$ cat config.mk
export PLATFORM = asap7
export DESIGN_NAME = mmio_fabric
export DESIGN_NICKNAME = d
export VERILOG_FILES = /design/src/rtl/mmio_pkg.sv /design/src/rtl/mmio_decode.sv /design/src/rtl/mmio_fabric.sv
export SDC_FILE = /design/constraint.sdc
export NUM_CORES = 1
export LEC_CHECK = 0
export ABC_CLOCK_PERIOD_IN_PS = 350
export BUFFER_PORTS_ARGS = -buffer_cell BUFx4_ASAP7_75t_R
export CORE_ASPECT_RATIO = 1.2
export CORE_MARGIN = 1.2
export CORE_UTILIZATION = 40
export CORNER = TC
export DETAILED_ROUTE_END_ITERATION = 7
export GPL_TIMING_DRIVEN = 0
export PLACE_DENSITY_LB_ADDON = 0.05
export SYNTH_ARGS = -nofsm -noshare
export SYNTH_HDL_FRONTEND = slang
export SYNTH_HIERARCHICAL = 1
export SYNTH_MINIMUM_KEEP_SIZE = 0
export SYNTH_SLANG_ARGS = --single-unit
export TNS_END_PERCENT = 100
$ cat constraint.sdc
# times in ps, capacitances in fF
create_clock -name CLK_CPU -period 350 [get_ports CLK_CPU]
set_input_delay 52.5 -clock CLK_CPU [delete_from_list [all_inputs] [get_ports CLK_CPU]]
set_output_delay 52.5 -clock CLK_CPU [all_outputs]
set_load 1 [all_outputs]
$ cat src/rtl/mmio_pkg.sv
// mmio_pkg: shared definitions for the MMIO fabric and the memory block.
//   fab_state_e      - fabric transaction FSM states
//   SZ_BYTE/HALF/WORD - store size encoding carried on mst_size/slv_size
//   ERR_DATA_DEFAULT - read data returned on an errored load
//   idx_width()      - width of a slave index for a given slave count
package mmio_pkg;

    typedef enum logic [1:0] {
        ST_IDLE  = 2'd0,
        ST_ISSUE = 2'd1,
        ST_WAIT  = 2'd2,
        ST_RESP  = 2'd3
    } fab_state_e;

    localparam logic [1:0] SZ_BYTE = 2'b00;
    localparam logic [1:0] SZ_HALF = 2'b01;
    localparam logic [1:0] SZ_WORD = 2'b10;

    localparam logic [31:0] ERR_DATA_DEFAULT = 32'hDEAD_BEEF;

    // A single slave still needs a 1-bit index to keep port widths legal.
    function automatic int unsigned idx_width(input int unsigned n);
        return (n > 1) ? $clog2(n) : 1;
    endfunction

endpackage

$ cat src/rtl/mmio_decode.sv
// mmio_decode: combinational N_SLV-way mask/base address decoder.
//   addr_i - address to decode
//   hit_o  - one-hot hit vector (at most one bit set)
//   idx_o  - index of the selected slave (0 on miss)
//   miss_o - no slave window matches
// Slave k matches when (addr & MASK[k]) == BASE[k]; lowest index wins on overlap.
module mmio_decode
    import mmio_pkg::*;
#(
    parameter int unsigned                    N_SLV    = 4,
    parameter int unsigned                    ADDR_W   = 32,
    parameter logic [N_SLV*ADDR_W-1:0]        SLV_BASE = '0,
    parameter logic [N_SLV*ADDR_W-1:0]        SLV_MASK = '0,
    parameter int unsigned                    IDX_W    = idx_width(N_SLV)
) (
    input  logic [ADDR_W-1:0] addr_i,
    output logic [N_SLV-1:0]  hit_o,
    output logic [IDX_W-1:0]  idx_o,
    output logic              miss_o
);

    always_comb begin
        hit_o  = '0;
        idx_o  = '0;
        miss_o = 1'b1;
        // Ascending scan; once a hit is recorded later matches are skipped.
        for (int unsigned k = 0; k < N_SLV; k++) begin
            if (miss_o &&
                ((addr_i & SLV_MASK[k*ADDR_W +: ADDR_W]) == SLV_BASE[k*ADDR_W +: ADDR_W])) begin
                hit_o[k] = 1'b1;
                idx_o    = IDX_W'(k);
                miss_o   = 1'b0;
            end
        end
    end

endmodule

$ cat src/rtl/mmio_fabric.sv
// mmio_fabric: single-outstanding memory-mapped interconnect from the core
// data port to N_SLV slaves, with unmapped-address and timeout errors.
//   CLK_CPU, resetn                     - clock, async active-low reset
//   mst_en/write/size/addr/wdata        - core request
//   mst_ready                           - fabric idle / request accepted
//   mst_write_ready, mst_rdata(_valid)  - one-cycle completion pulses
//   mst_err                             - error flag alongside completion
//   slv_en                              - one-hot one-cycle slave strobe
//   slv_write/size/addr/wdata           - shared registered request fields
//   slv_write_ready, slv_rdata(_valid)  - per-slave responses
//   err_addr, err_count                 - last errored address, saturating count
module mmio_fabric
    import mmio_pkg::*;
#(
    parameter int unsigned             N_SLV    = 4,
    parameter int unsigned             ADDR_W   = 32,
    parameter int unsigned             DATA_W   = 32,
    parameter logic [N_SLV*ADDR_W-1:0] SLV_BASE = '0,
    parameter logic [N_SLV*ADDR_W-1:0] SLV_MASK = '0,
    parameter int unsigned             TIMEOUT  = 255,
    parameter logic [DATA_W-1:0]       ERR_DATA = DATA_W'(ERR_DATA_DEFAULT)
) (
    input  logic                    CLK_CPU,
    input  logic                    resetn,
    input  logic                    mst_en,
    input  logic                    mst_write,
    input  logic [1:0]              mst_size,
    input  logic [ADDR_W-1:0]       mst_addr,
    input  logic [DATA_W-1:0]       mst_wdata,
    output logic                    mst_ready,
    output logic                    mst_write_ready,
    output logic [DATA_W-1:0]       mst_rdata,
    output logic                    mst_rdata_valid,
    output logic                    mst_err,
    output logic [N_SLV-1:0]        slv_en,
    output logic                    slv_write,
    output logic [1:0]              slv_size,
    output logic [ADDR_W-1:0]       slv_addr,
    output logic [DATA_W-1:0]       slv_wdata,
    input  logic [N_SLV-1:0]        slv_write_ready,
    input  logic [N_SLV*DATA_W-1:0] slv_rdata,
    input  logic [N_SLV-1:0]        slv_rdata_valid,
    output logic [ADDR_W-1:0]       err_addr,
    output logic [15:0]             err_count
);

    localparam int unsigned IDX_W = idx_width(N_SLV);

    fab_state_e          state_q;
    logic                write_q;
    logic [1:0]          size_q;
    logic [ADDR_W-1:0]   addr_q;
    logic [DATA_W-1:0]   wdata_q;
    logic [N_SLV-1:0]    sel_q;
    logic                err_q;
    logic [15:0]         cnt_q;
    logic [DATA_W-1:0]   cap_q;
    logic [N_SLV-1:0]    slv_en_q;
    logic [ADDR_W-1:0]   slv_addr_q;
    logic                ready_q;
    logic                wr_rdy_q;
    logic                rvalid_q;
    logic [DATA_W-1:0]   rdata_q;
    logic                err_pulse_q;
    logic [ADDR_W-1:0]   err_addr_q;
    logic [15:0]         err_count_q;

    logic [N_SLV-1:0]    dec_hit;
    logic [IDX_W-1:0]    dec_idx;
    logic                dec_miss;
    logic [ADDR_W-1:0]   mask_sel_d;
    logic                resp_hit_d;
    logic [DATA_W-1:0]   resp_data_d;

    mmio_decode #(
        .N_SLV    (N_SLV),
        .ADDR_W   (ADDR_W),
        .SLV_BASE (SLV_BASE),
        .SLV_MASK (SLV_MASK),
        .IDX_W    (IDX_W)
    ) u_decode (
        .addr_i (addr_q),
        .hit_o  (dec_hit),
        .idx_o  (dec_idx),
        .miss_o (dec_miss)
    );

    // Only the latched slave's response of the latched type counts.
    always_comb begin
        mask_sel_d  = '0;
        resp_hit_d  = 1'b0;
        resp_data_d = '0;
        for (int unsigned k = 0; k < N_SLV; k++) begin
            if (dec_idx == IDX_W'(k)) begin
                mask_sel_d = SLV_MASK[k*ADDR_W +: ADDR_W];
            end
            if (sel_q[k]) begin
                resp_hit_d  = write_q ? slv_write_ready[k] : slv_rdata_valid[k];
                resp_data_d = slv_rdata[k*DATA_W +: DATA_W];
            end
        end
    end

    always_ff @(posedge CLK_CPU or negedge resetn) begin
        if (!resetn) begin
            state_q     <= ST_IDLE;
            write_q     <= 1'b0;
            size_q      <= '0;
            addr_q      <= '0;
            wdata_q     <= '0;
            sel_q       <= '0;
            err_q       <= 1'b0;
            cnt_q       <= '0;
            cap_q       <= '0;
            slv_en_q    <= '0;
            slv_addr_q  <= '0;
            ready_q     <= 1'b1;
            wr_rdy_q    <= 1'b0;
            rvalid_q    <= 1'b0;
            rdata_q     <= '0;
            err_pulse_q <= 1'b0;
            err_addr_q  <= '0;
            err_count_q <= '0;
        end else begin
            slv_en_q    <= '0;
            wr_rdy_q    <= 1'b0;
            rvalid_q    <= 1'b0;
            err_pulse_q <= 1'b0;
            case (state_q)
                ST_IDLE: begin
                    if (mst_en) begin
                        write_q <= mst_write;
                        size_q  <= mst_size;
                        addr_q  <= mst_addr;
                        wdata_q <= mst_wdata;
                        err_q   <= 1'b0;
                        ready_q <= 1'b0;
                        state_q <= ST_ISSUE;
                    end
                end
                ST_ISSUE: begin
                    if (dec_miss) begin
                        err_q   <= 1'b1;
                        state_q <= ST_RESP;
                    end else begin
                        slv_en_q   <= dec_hit;
                        sel_q      <= dec_hit;
                        slv_addr_q <= addr_q & ~mask_sel_d;
                        cnt_q      <= 16'(TIMEOUT);
                        state_q    <= ST_WAIT;
                    end
                end
                ST_WAIT: begin
                    // Response is checked before expiry so a last-cycle reply wins.
                    if (resp_hit_d) begin
                        cap_q   <= resp_data_d;
                        state_q <= ST_RESP;
                    end else if (cnt_q == '0) begin
                        err_q   <= 1'b1;
                        state_q <= ST_RESP;
                    end else begin
                        cnt_q <= cnt_q - 16'd1;
                    end
                end
                ST_RESP: begin
                    if (write_q) begin
                        wr_rdy_q <= 1'b1;
                    end else begin
                        rvalid_q <= 1'b1;
                        rdata_q  <= err_q ? ERR_DATA : cap_q;
                    end
                    if (err_q) begin
                        err_pulse_q <= 1'b1;
                        err_addr_q  <= addr_q;
                        if (err_count_q != 16'hFFFF) begin
                            err_count_q <= err_count_q + 16'd1;
                        end
                    end
                    sel_q   <= '0;
                    ready_q <= 1'b1;
                    state_q <= ST_IDLE;
                end
                default: state_q <= ST_IDLE;
            endcase
        end
    end

    assign mst_ready       = ready_q;
    assign mst_write_ready = wr_rdy_q;
    assign mst_rdata       = rdata_q;
    assign mst_rdata_valid = rvalid_q;
    assign mst_err         = err_pulse_q;
    assign slv_en          = slv_en_q;
    assign slv_write       = write_q;
    assign slv_size        = size_q;
    assign slv_addr        = slv_addr_q;
    assign slv_wdata       = wdata_q;
    assign err_addr        = err_addr_q;
    assign err_count       = err_count_q;

endmodule

==> results of run 1 <==
[what timing repair did]
action / CTS / global route
setup buffers: 6 / 1
endpoints found under the setup margin: 35 / 20
resized for setup: 3 / 0
hold buffers: 3 / 0
hold endpoints to repair: 78 / 0
[per-layer routing]
layer  global-route usage [%]  wire length (um)
M2                       22.9              1690
M3                       18.9              2070
M4                       4.65               597
M5                       2.89               201
M6                          0                 0
M7                          0                 0
[stage by stage]
step	instance area [um^2]	TNS (ps)	cells	utilization (%)	worst slack, ps
5_1_grt	233	0	1998	55.0	1.29
6_report	233	0	1998	55.0	9.14
3_3_place_gp	225	-350	1960	53.1	-57.9
2_1_floorplan	183	0	1434	-	38.0
3_5_place_dp	226	-348	1962	53.3	-17.8
4_1_cts	233	0	1997	54.9	4.09
[area by class of cell]
| class | instances | area [um^2] | share of cell area [%] |
|---|---|---|---|
| Multi-Input combinational cell | 663 | 66.1 | 28.4 |
| Tap cell | 166 | 4.84 | 2.08 |
| Clock buffer | 19 | 5.16 | 2.22 |
| Inverter | 203 | 8.95 | 3.85 |
| Buffer | 79 | 5.92 | 2.54 |
| Tie cell | 247 | 10.8 | 4.64 |
| Timing Repair Buffer | 372 | 38.6 | 16.6 |
| Clock inverter | 7 | 0.671 | 0.288 |
| Sequential cell | 242 | 91.7 | 39.4 |
[critical path, cell delays in order, from the launching register on]
cell and delay, ps:
DFFASRHQNx1 60, BUFx6f 25, AND2x2 21, AO21x1 24, AOI22x1 28, AO21x1 26
BUFx2 26, BUFx3 33, BUFx2 37, OA21x2 30
[power breakdown]
group / leakage [nW] / switching (mW) / total [mW] / internal, mW
Combinational: 132 / 1.03 / 2.31 / 1.28
Sequential: 42.8 / 0.187 / 1.49 / 1.31
Clock: 8.83 / 0.300 / 0.621 / 0.321
[registers in the layout, summed over array words and instances, names as in the netlist, 2 cells and up]
| register | count |
|---|---|
| sel_q | 4 |
| slv_wdata | 32 |
| slv_en | 4 |
| slv_size | 2 |
| err_addr | 32 |
| slv_addr | 32 |
| cap_q | 32 |
| err_count | 16 |
| state_q | 2 |
| addr_q | 32 |
| cnt_q | 16 |
| mst_rdata | 32 |
[final timing paths]
| kind | endpoint | slack [ps] | from | depth (start not counted) |
|---|---|---|---|---|
| max | cap_q[8] | 9 | slv_write | 9 |
| min | err_addr[15] | 7 | resetn | 3 |
| max reg2reg | cap_q[8] | 9 | slv_write | 9 |
| min reg2reg | mst_rdata[17] | 56 | mst_rdata[17] | 1 |
| max in group asynchronous | mst_ready | 191 | resetn | 4 |
| min in group CLK_CPU | state_q[0] | 8 | mst_en | 2 |
==> run_results.csv, run 1 <==
group,metric,value,unit
clock_tree,cts.clk_slew.worst_paths,17,ps
power_and_ir_drop,p_leak,184,nW
die,die_h,25.2,um
sta,rsz0062_at_grt,"false",
clock_tree,clk_path_buf_depth,3,
drt,post-route-drc-count,0,
sta,slew_violations,0,
drt,num_vias,13000,
clock_tree,cts_max_level,1,
hold_path,worstHoldPathType,"in2async",
global_routing,grt_pass1_vias,12100,
finish,drive_gt1_share,43.4,%
critical_path,worstPathArrival,402,ps
sta,fin_skew,9.81,ps
sta,period_share,97.4,%
clock_tree,insertion_delay,86,ps
global_routing,gr-usage-all-layers,9.99,%
die,start_util,40.8,%
placed_design,dp_hpwl,3530,um
die,rows,83,
critical_path,start_kind,"flop",
power_and_ir_drop,ir_drop,5.99,mV
placed_design,io_buffer_count,360,
sta,setup_viol,0,
finish,final_cell_mix,"BUFx4, TIEHIx1, DFFASRHQNx1",
die,io_pins,361,
power_and_ir_drop,p_per_area,19000,nW/um^2
sta,timing.fmax,2.93,GHz
finish,final_common_cell,"BUFx4",
outcome,status,"finished, final reports clean",
global_routing,grt_pass1_wl,6910,um
synthesis,avgSynthCellArea,0.145,um^2
synthesis,synth_cells,1190,
power_and_ir_drop,finalPower,4.43,mW
finish,n_antenna_cell,0,
critical_path,path_max_fanout,10,
die,chipWidth,21.4,um
drt,drt_wl_total,4560,um
sta,hold_ws,6.68,ps
finish,layout.nets,2029,
drt,wl_per_cell,2.28,um
die,coreArea,424,um^2
synthesis,yosys_warnings,33,
synthesis,synth_area,173,um^2
finish,areaGrowthSynthToFinish,34.7,%
sta,hold_viol_final,0,
critical_path,crit_path_end_kind,"flop",
drt,drtIter0Drc,238,
sta,slew_headroom,48.7,%
clock_tree,cts_tree,"built",
sta,fin_crit,341,ps
sta,tightest_slew,164,ps
global_routing,grt_max_degree,97,
clock_tree,cts_buffers,15,
drt,viasPerCell,6.53,
global_routing,grt_overflow,0,
clock_tree,root_buffer,"BUFx8",
job,drv_cap,0,
die,die_area,538,um^2
drt,dr.pass1.iters,4,
critical_path,path_class,"reg2reg",
placed_design,gp_congestion,0.560,
critical_path,required,411,ps
clock_tree,cts.sinks,242,
finish,nFillCells,2342,
drt,drtAntennaViolNets,0,
(Power assumes the default switching activity.)
==> run 2, diff against run 1 <==
--- a/config.mk
+++ b/config.mk
@@ -5,11 +5,11 @@
 export SDC_FILE = /design/constraint.sdc
 export NUM_CORES = 1
 export LEC_CHECK = 0
-export ABC_CLOCK_PERIOD_IN_PS = 350
+export ABC_CLOCK_PERIOD_IN_PS = 400
 export BUFFER_PORTS_ARGS = -buffer_cell BUFx4_ASAP7_75t_R
 export CORE_ASPECT_RATIO = 1.2
 export CORE_MARGIN = 1.2
-export CORE_UTILIZATION = 40
+export CORE_UTILIZATION = 42
 export CORNER = TC
 export DETAILED_ROUTE_END_ITERATION = 7
 export GPL_TIMING_DRIVEN = 0
==> constraint.sdc (replaced) <==
# times in ps, capacitances in fF
create_clock -name CLK_CPU -period 400 [get_ports CLK_CPU]
set_input_delay 60 -clock CLK_CPU [delete_from_list [all_inputs] [get_ports CLK_CPU]]
set_output_delay 60 -clock CLK_CPU [all_outputs]
set_load 1 [all_outputs]
==> run_results.csv, run 2 (synthesis gave the netlist of run 1 again) <==
group,metric,value,unit
outcome,status,"finished, final reports clean",
placed_design,gp_congestion,0.564,
sta,period_share,92.7,%
finish,areaGrowthSynthToFinish,34.4,%
clock_tree,cts_max_level,1,
global_routing,grt_pass1_wl,6840,um
drt,num_vias,13000,
finish,final_common_cell,"BUFx4",
critical_path,crit_path_end_kind,"flop",
clock_tree,cts_buffers,15,
sta,setup_viol,0,
sta,tightest_slew,242,ps
sta,slew_headroom,24.5,%
clock_tree,insertion_delay,84,ps
critical_path,path_class,"reg2reg",
critical_path,worstPathArrival,434,ps
sta,hold_viol_final,0,
sta,fin_skew,8.58,ps
clock_tree,clk_path_buf_depth,3,
finish,layout.nets,2022,
finish,final_cell_mix,"BUFx4, TIEHIx1, DFFASRHQNx1",
placed_design,io_buffer_count,360,
job,drv_cap,0,
sta,timing.fmax,2.70,GHz
finish,drive_gt1_share,43.0,%
drt,viasPerCell,6.56,
finish,fin_cells,1986,
drt,wl_m4,636,um
drt,wl_per_cell,2.27,um
critical_path,start_kind,"flop",
critical_path,required,463,ps
finish,fin_area,232,um^2
power_and_ir_drop,p_per_area,16500,nW/um^2
die,rows,81,
placed_design,dpl.cell_count,1959,
hold_path,worstHoldPathType,"in2async",
critical_path,path_max_fanout,10,
die,chipWidth,20.9,um
clock_tree,cts_setup_buffers,0,
drt,drtAntennaViolNets,0,
drt,post-route-drc-count,0,
die,coreArea,404,um^2
global_routing,grt_pass1_vias,12300,
global_routing,grt_max_degree,99,
critical_path,ff2ff_setup_slack,29,ps
die,die_h,24.6,um
drt,wl_m3,2050,um
sta,slew_violations,0,
placed_design,dp_hpwl,3480,um
global_routing,gr-usage-all-layers,10.3,%
clock_tree,cts.sinks,242,
drt,m2_length,1600,um
die,die_area,515,um^2
sta,hold_ws,12.5,ps
drt,drtIter0Drc,230,
drt,dr.pass1.iters,4,
placed_design,place_area,226,um^2
die,io_pins,361,
clock_tree,root_buffer,"BUFx8",
power_and_ir_drop,p_leak,183,nW
sta,fin_crit,371,ps
sta,rsz0062_at_grt,"false",
global_routing,grt_overflow,0,
finish,final_util,57.5,%
finish,n_antenna_cell,0,
sta,fin_setup_tns,0,ps
die,start_util,42.8,%
clock_tree,cts.clk_slew.worst_paths,18,ps
power_and_ir_drop,ir_drop,4.79,mV
drt,drt_wl_total,4510,um
clock_tree,cts_tree,"built",
run 2: worst max-delay path, stage by stage, from the launching register on:
cell and delay (ps):
DFFASRHQNx1 87, INVx1 46, AND2x2 34, AOI22x1 25, AO21x1 23, BUFx2 26, BUFx3 32, BUFx2 39
OA21x2 31
run 2: power by group:
part / internal (mW) / total, mW / switching [mW]
logic: 1.11 / 1.98 / 0.876
registers: 1.14 / 1.32 / 0.174
clock network: 0.291 / 0.543 / 0.252
total: 2.54 / 3.84 / 1.30
run 2: path summary, 6_finish.rpt:
check                         startpoint            end  depth (start not counted)
hold reg to reg            mst_rdata[22]  mst_rdata[22]                          1
setup / recovery                sel_q[2]      cap_q[21]                          8
setup reg to reg                sel_q[2]      cap_q[21]                          8
max in group asynchronous         resetn      mst_ready                          3
min in group CLK_CPU        mst_addr[14]     addr_q[14]                          3
hold / removal                    resetn  mst_rdata[25]                          3
run 2: repair_timing:
item / in CTS / in global routing
hold buffers: 2 / 0
hold endpoints to repair: 7 / 0
resized for setup: 0 / 0
run 2: through the flow:
stage               total power [mW]  setup WS, ps
CTS                             3.87          29.2
finish                          3.84          29.1
detailed placement              3.33          37.2
floorplan                       2.69          88.0
global placement                3.32          5.44
global route                    4.00          17.8
run 2: area by class of cell:
class / instances / area, um^2
buffer: 79 / 5.92
clock buffer: 23 / 5.55
clock inverter: 2 / 0.262
fill: 2281 / 172
inverter: 203 / 8.91
multi-input combinational: 663 / 66.1
sequential: 242 / 91.7
tap: 162 / 4.72
tie: 247 / 10.8
timing repair buffer: 365 / 38.3
run 2: layer usage:
metal	up-vias	GRT usage (%)	share of wire (%)
M1	4844	-	-
M6	4	0	0
M3	874	20.0	45
M2	7103	22.6	36
M4	189	5.24	14
M7	-	0	0
M5	6	3.26	5.0
==> run 3, diff against run 2 <==
--- a/config.mk
+++ b/config.mk
@@ -13,7 +13,7 @@
 export CORNER = TC
 export DETAILED_ROUTE_END_ITERATION = 7
 export GPL_TIMING_DRIVEN = 0
-export PLACE_DENSITY_LB_ADDON = 0.05
+export PLACE_DENSITY = 0.67
 export SYNTH_ARGS = -nofsm -noshare
 export SYNTH_HDL_FRONTEND = slang
 export SYNTH_HIERARCHICAL = 1
==> run_results.csv, run 3 (synthesis gave the netlist of run 1 again) <==
group,metric,value,unit
outcome,status,"finished, final reports clean",
clock_tree,cts_setup_buffers,0,
power_and_ir_drop,p_leak,182,nW
power_and_ir_drop,p_clk_share,14.0,%
clock_tree,insertion_delay,83,ps
power_and_ir_drop,seq_power_share,34.4,%
drt,post-route-drc-count,0,
finish,final_common_cell,"BUFx4",
critical_path,required,461,ps
critical_path,path_class,"reg2reg",
power_and_ir_drop,p_int,2.53,mW
clock_tree,cts_resized,0,
global_routing,grt_max_degree,85,
drt,drtAntennaViolNets,0,
sta,rsz0062_at_grt,"false",
sta,slew_violations,0,
die,coreArea,404,um^2
clock_tree,cts_max_level,1,
finish,fin_cells,1984,
finish,final_cell_mix,"BUFx4, TIEHIx1, DFFASRHQNx1",
sta,hold_viol_final,0,
placed_design,io_buffer_count,360,
placed_design,place_area,226,um^2
power_and_ir_drop,p_sw_share,33.9,%
critical_path,path_max_fanout,10,
power_and_ir_drop,p_per_area,16500,nW/um^2
sta,fin_crit,373,ps
critical_path,path_cells,"INVx1, AND2x2, AOI22x1, AO21x1, BUFx2, BUFx3, BUFx2, OA21x2",
clock_tree,root_buffer,"BUFx8",
global_routing,grt_overflow,0,
sta,slew_headroom,40.6,%
finish,final_util,57.5,%
critical_path,path_buf_inv,4,
drt,dr.pass1.iters,4,
power_and_ir_drop,comb_power_share,51.7,%
sta,tightest_slew,190,ps
clock_tree,cts.clk_slew.worst_paths,18,ps
job,drv_cap,0,
drt,viasPerCell,6.49,
clock_tree,clk_path_buf_depth,3,
finish,drive_gt1_share,43.0,%
critical_path,cp_top_family,"buffers and inverters",
critical_path,max_stage_delay,90,ps
die,io_pins,361,
critical_path,path_common_cell,"BUFx2",
hold_path,worstHoldPathType,"in2async",
die,start_util,42.8,%
drt,wl_per_cell,2.21,um
finish,areaGrowthSynthToFinish,34.4,%
clock_tree,cts.sinks,242,
clock_tree,cts_tree,"built",
sta,setup_viol,0,
global_routing,gr-usage-all-layers,10.1,%
clock_tree,cts_hold_buf,3,
finish,n_antenna_cell,0,
global_routing,grt_pass1_wl,6750,um
critical_path,crit_path_end_kind,"flop",
placed_design,dp_hpwl,3470,um
finish,layout.nets,2022,
sta,timing.fmax,2.68,GHz
drt,num_vias,12900,
power_and_ir_drop,ir_drop,4.58,mV
clock_tree,cts_buffers,15,
sta,fin_setup_tns,0,ps
drt,drtIter0Drc,276,
finish,fin_area,232,um^2
die,die_area,515,um^2
critical_path,startpoint,"sel_q[2]",
critical_path,rr_startpoint,"sel_q[2]",
critical_path,worstPathArrival,434,ps
sta,period_share,93.3,%
drt,drt_wl_total,4390,um
die,rows,81,
power_and_ir_drop,p_sw,1.30,mW
die,die_h,24.6,um
critical_path,start_kind,"flop",
placed_design,gp_congestion,0.557,
critical_path,crit_slowest_cell,"DFFASRHQNx1",
die,chipWidth,20.9,um
sta,fin_skew,9.53,ps
finish,nFillCells,2183,
global_routing,grt_pass1_vias,12100,
placed_design,dpl.cell_count,1958,
run 3: final timing paths:
check                                 to  slack, ps  cells past startpoint
max                            cap_q[21]         27                      8
min                          slv_size[1]          9                      3
max reg2reg                    cap_q[21]         27                      8
min reg2reg                mst_rdata[20]         56                      1
max in group asynchronous      mst_ready        223                      4
min in group CLK_CPU          state_q[0]         17                      2
run 3: worst register-to-register path, stage by stage, from the launching register on:
cell	delay [ps]
DFFASRHQNx1	90
INVx1	45
AND2x2	35
AOI22x1	26
AO21x1	23
BUFx2	27
BUFx3	34
BUFx2	39
OA21x2	32
run 3: layout make-up:
type | count | area, um^2 | share of cell area, %
plain buffers | 79 | 5.92 | 2.55
clock buffers | 21 | 5.38 | 2.32
clock inverters | 2 | 0.671 | 0.289
inverters | 203 | 8.91 | 3.84
multi-input cells | 663 | 66.1 | 28.5
flip-flops and latches | 242 | 91.7 | 39.5
well taps | 162 | 4.72 | 2.04
tie cells | 247 | 10.8 | 4.65
repair buffers | 365 | 37.9 | 16.3
run 3: metrics by stage:
stage	power [mW]	setup slack [ps]	hold WS [ps]
floorplan	2.69	88.0	33.3
global placement	3.31	-4.89	56.2
detailed placement	3.32	40.3	57.0
CTS	3.86	34.0	15.3
global route	3.98	18.5	11.5
finish	3.83	26.8	8.97
run 3: power groups by stage:
stage,sequential [mW],combinational [mW],clock [mW]
6_report,1.32,1.98,0.536
3_5_place_dp,1.33,1.98,0
4_1_cts,1.32,1.99,0.541
5_1_grt,1.33,2.08,0.560
3_3_place_gp,1.33,1.98,0
2_1_floorplan,1.31,1.38,0
run 3: layer usage:
layer,wire length [um],track usage [%],up-vias,share of wire [%]
M7,0,0,-,0
M6,0,0,6,0
M1,-,-,4842,-
M4,709,5.77,184,16
M3,1930,18.9,905,44
M5,212,3.09,10,4.8
M2,1540,22.7,6923,35
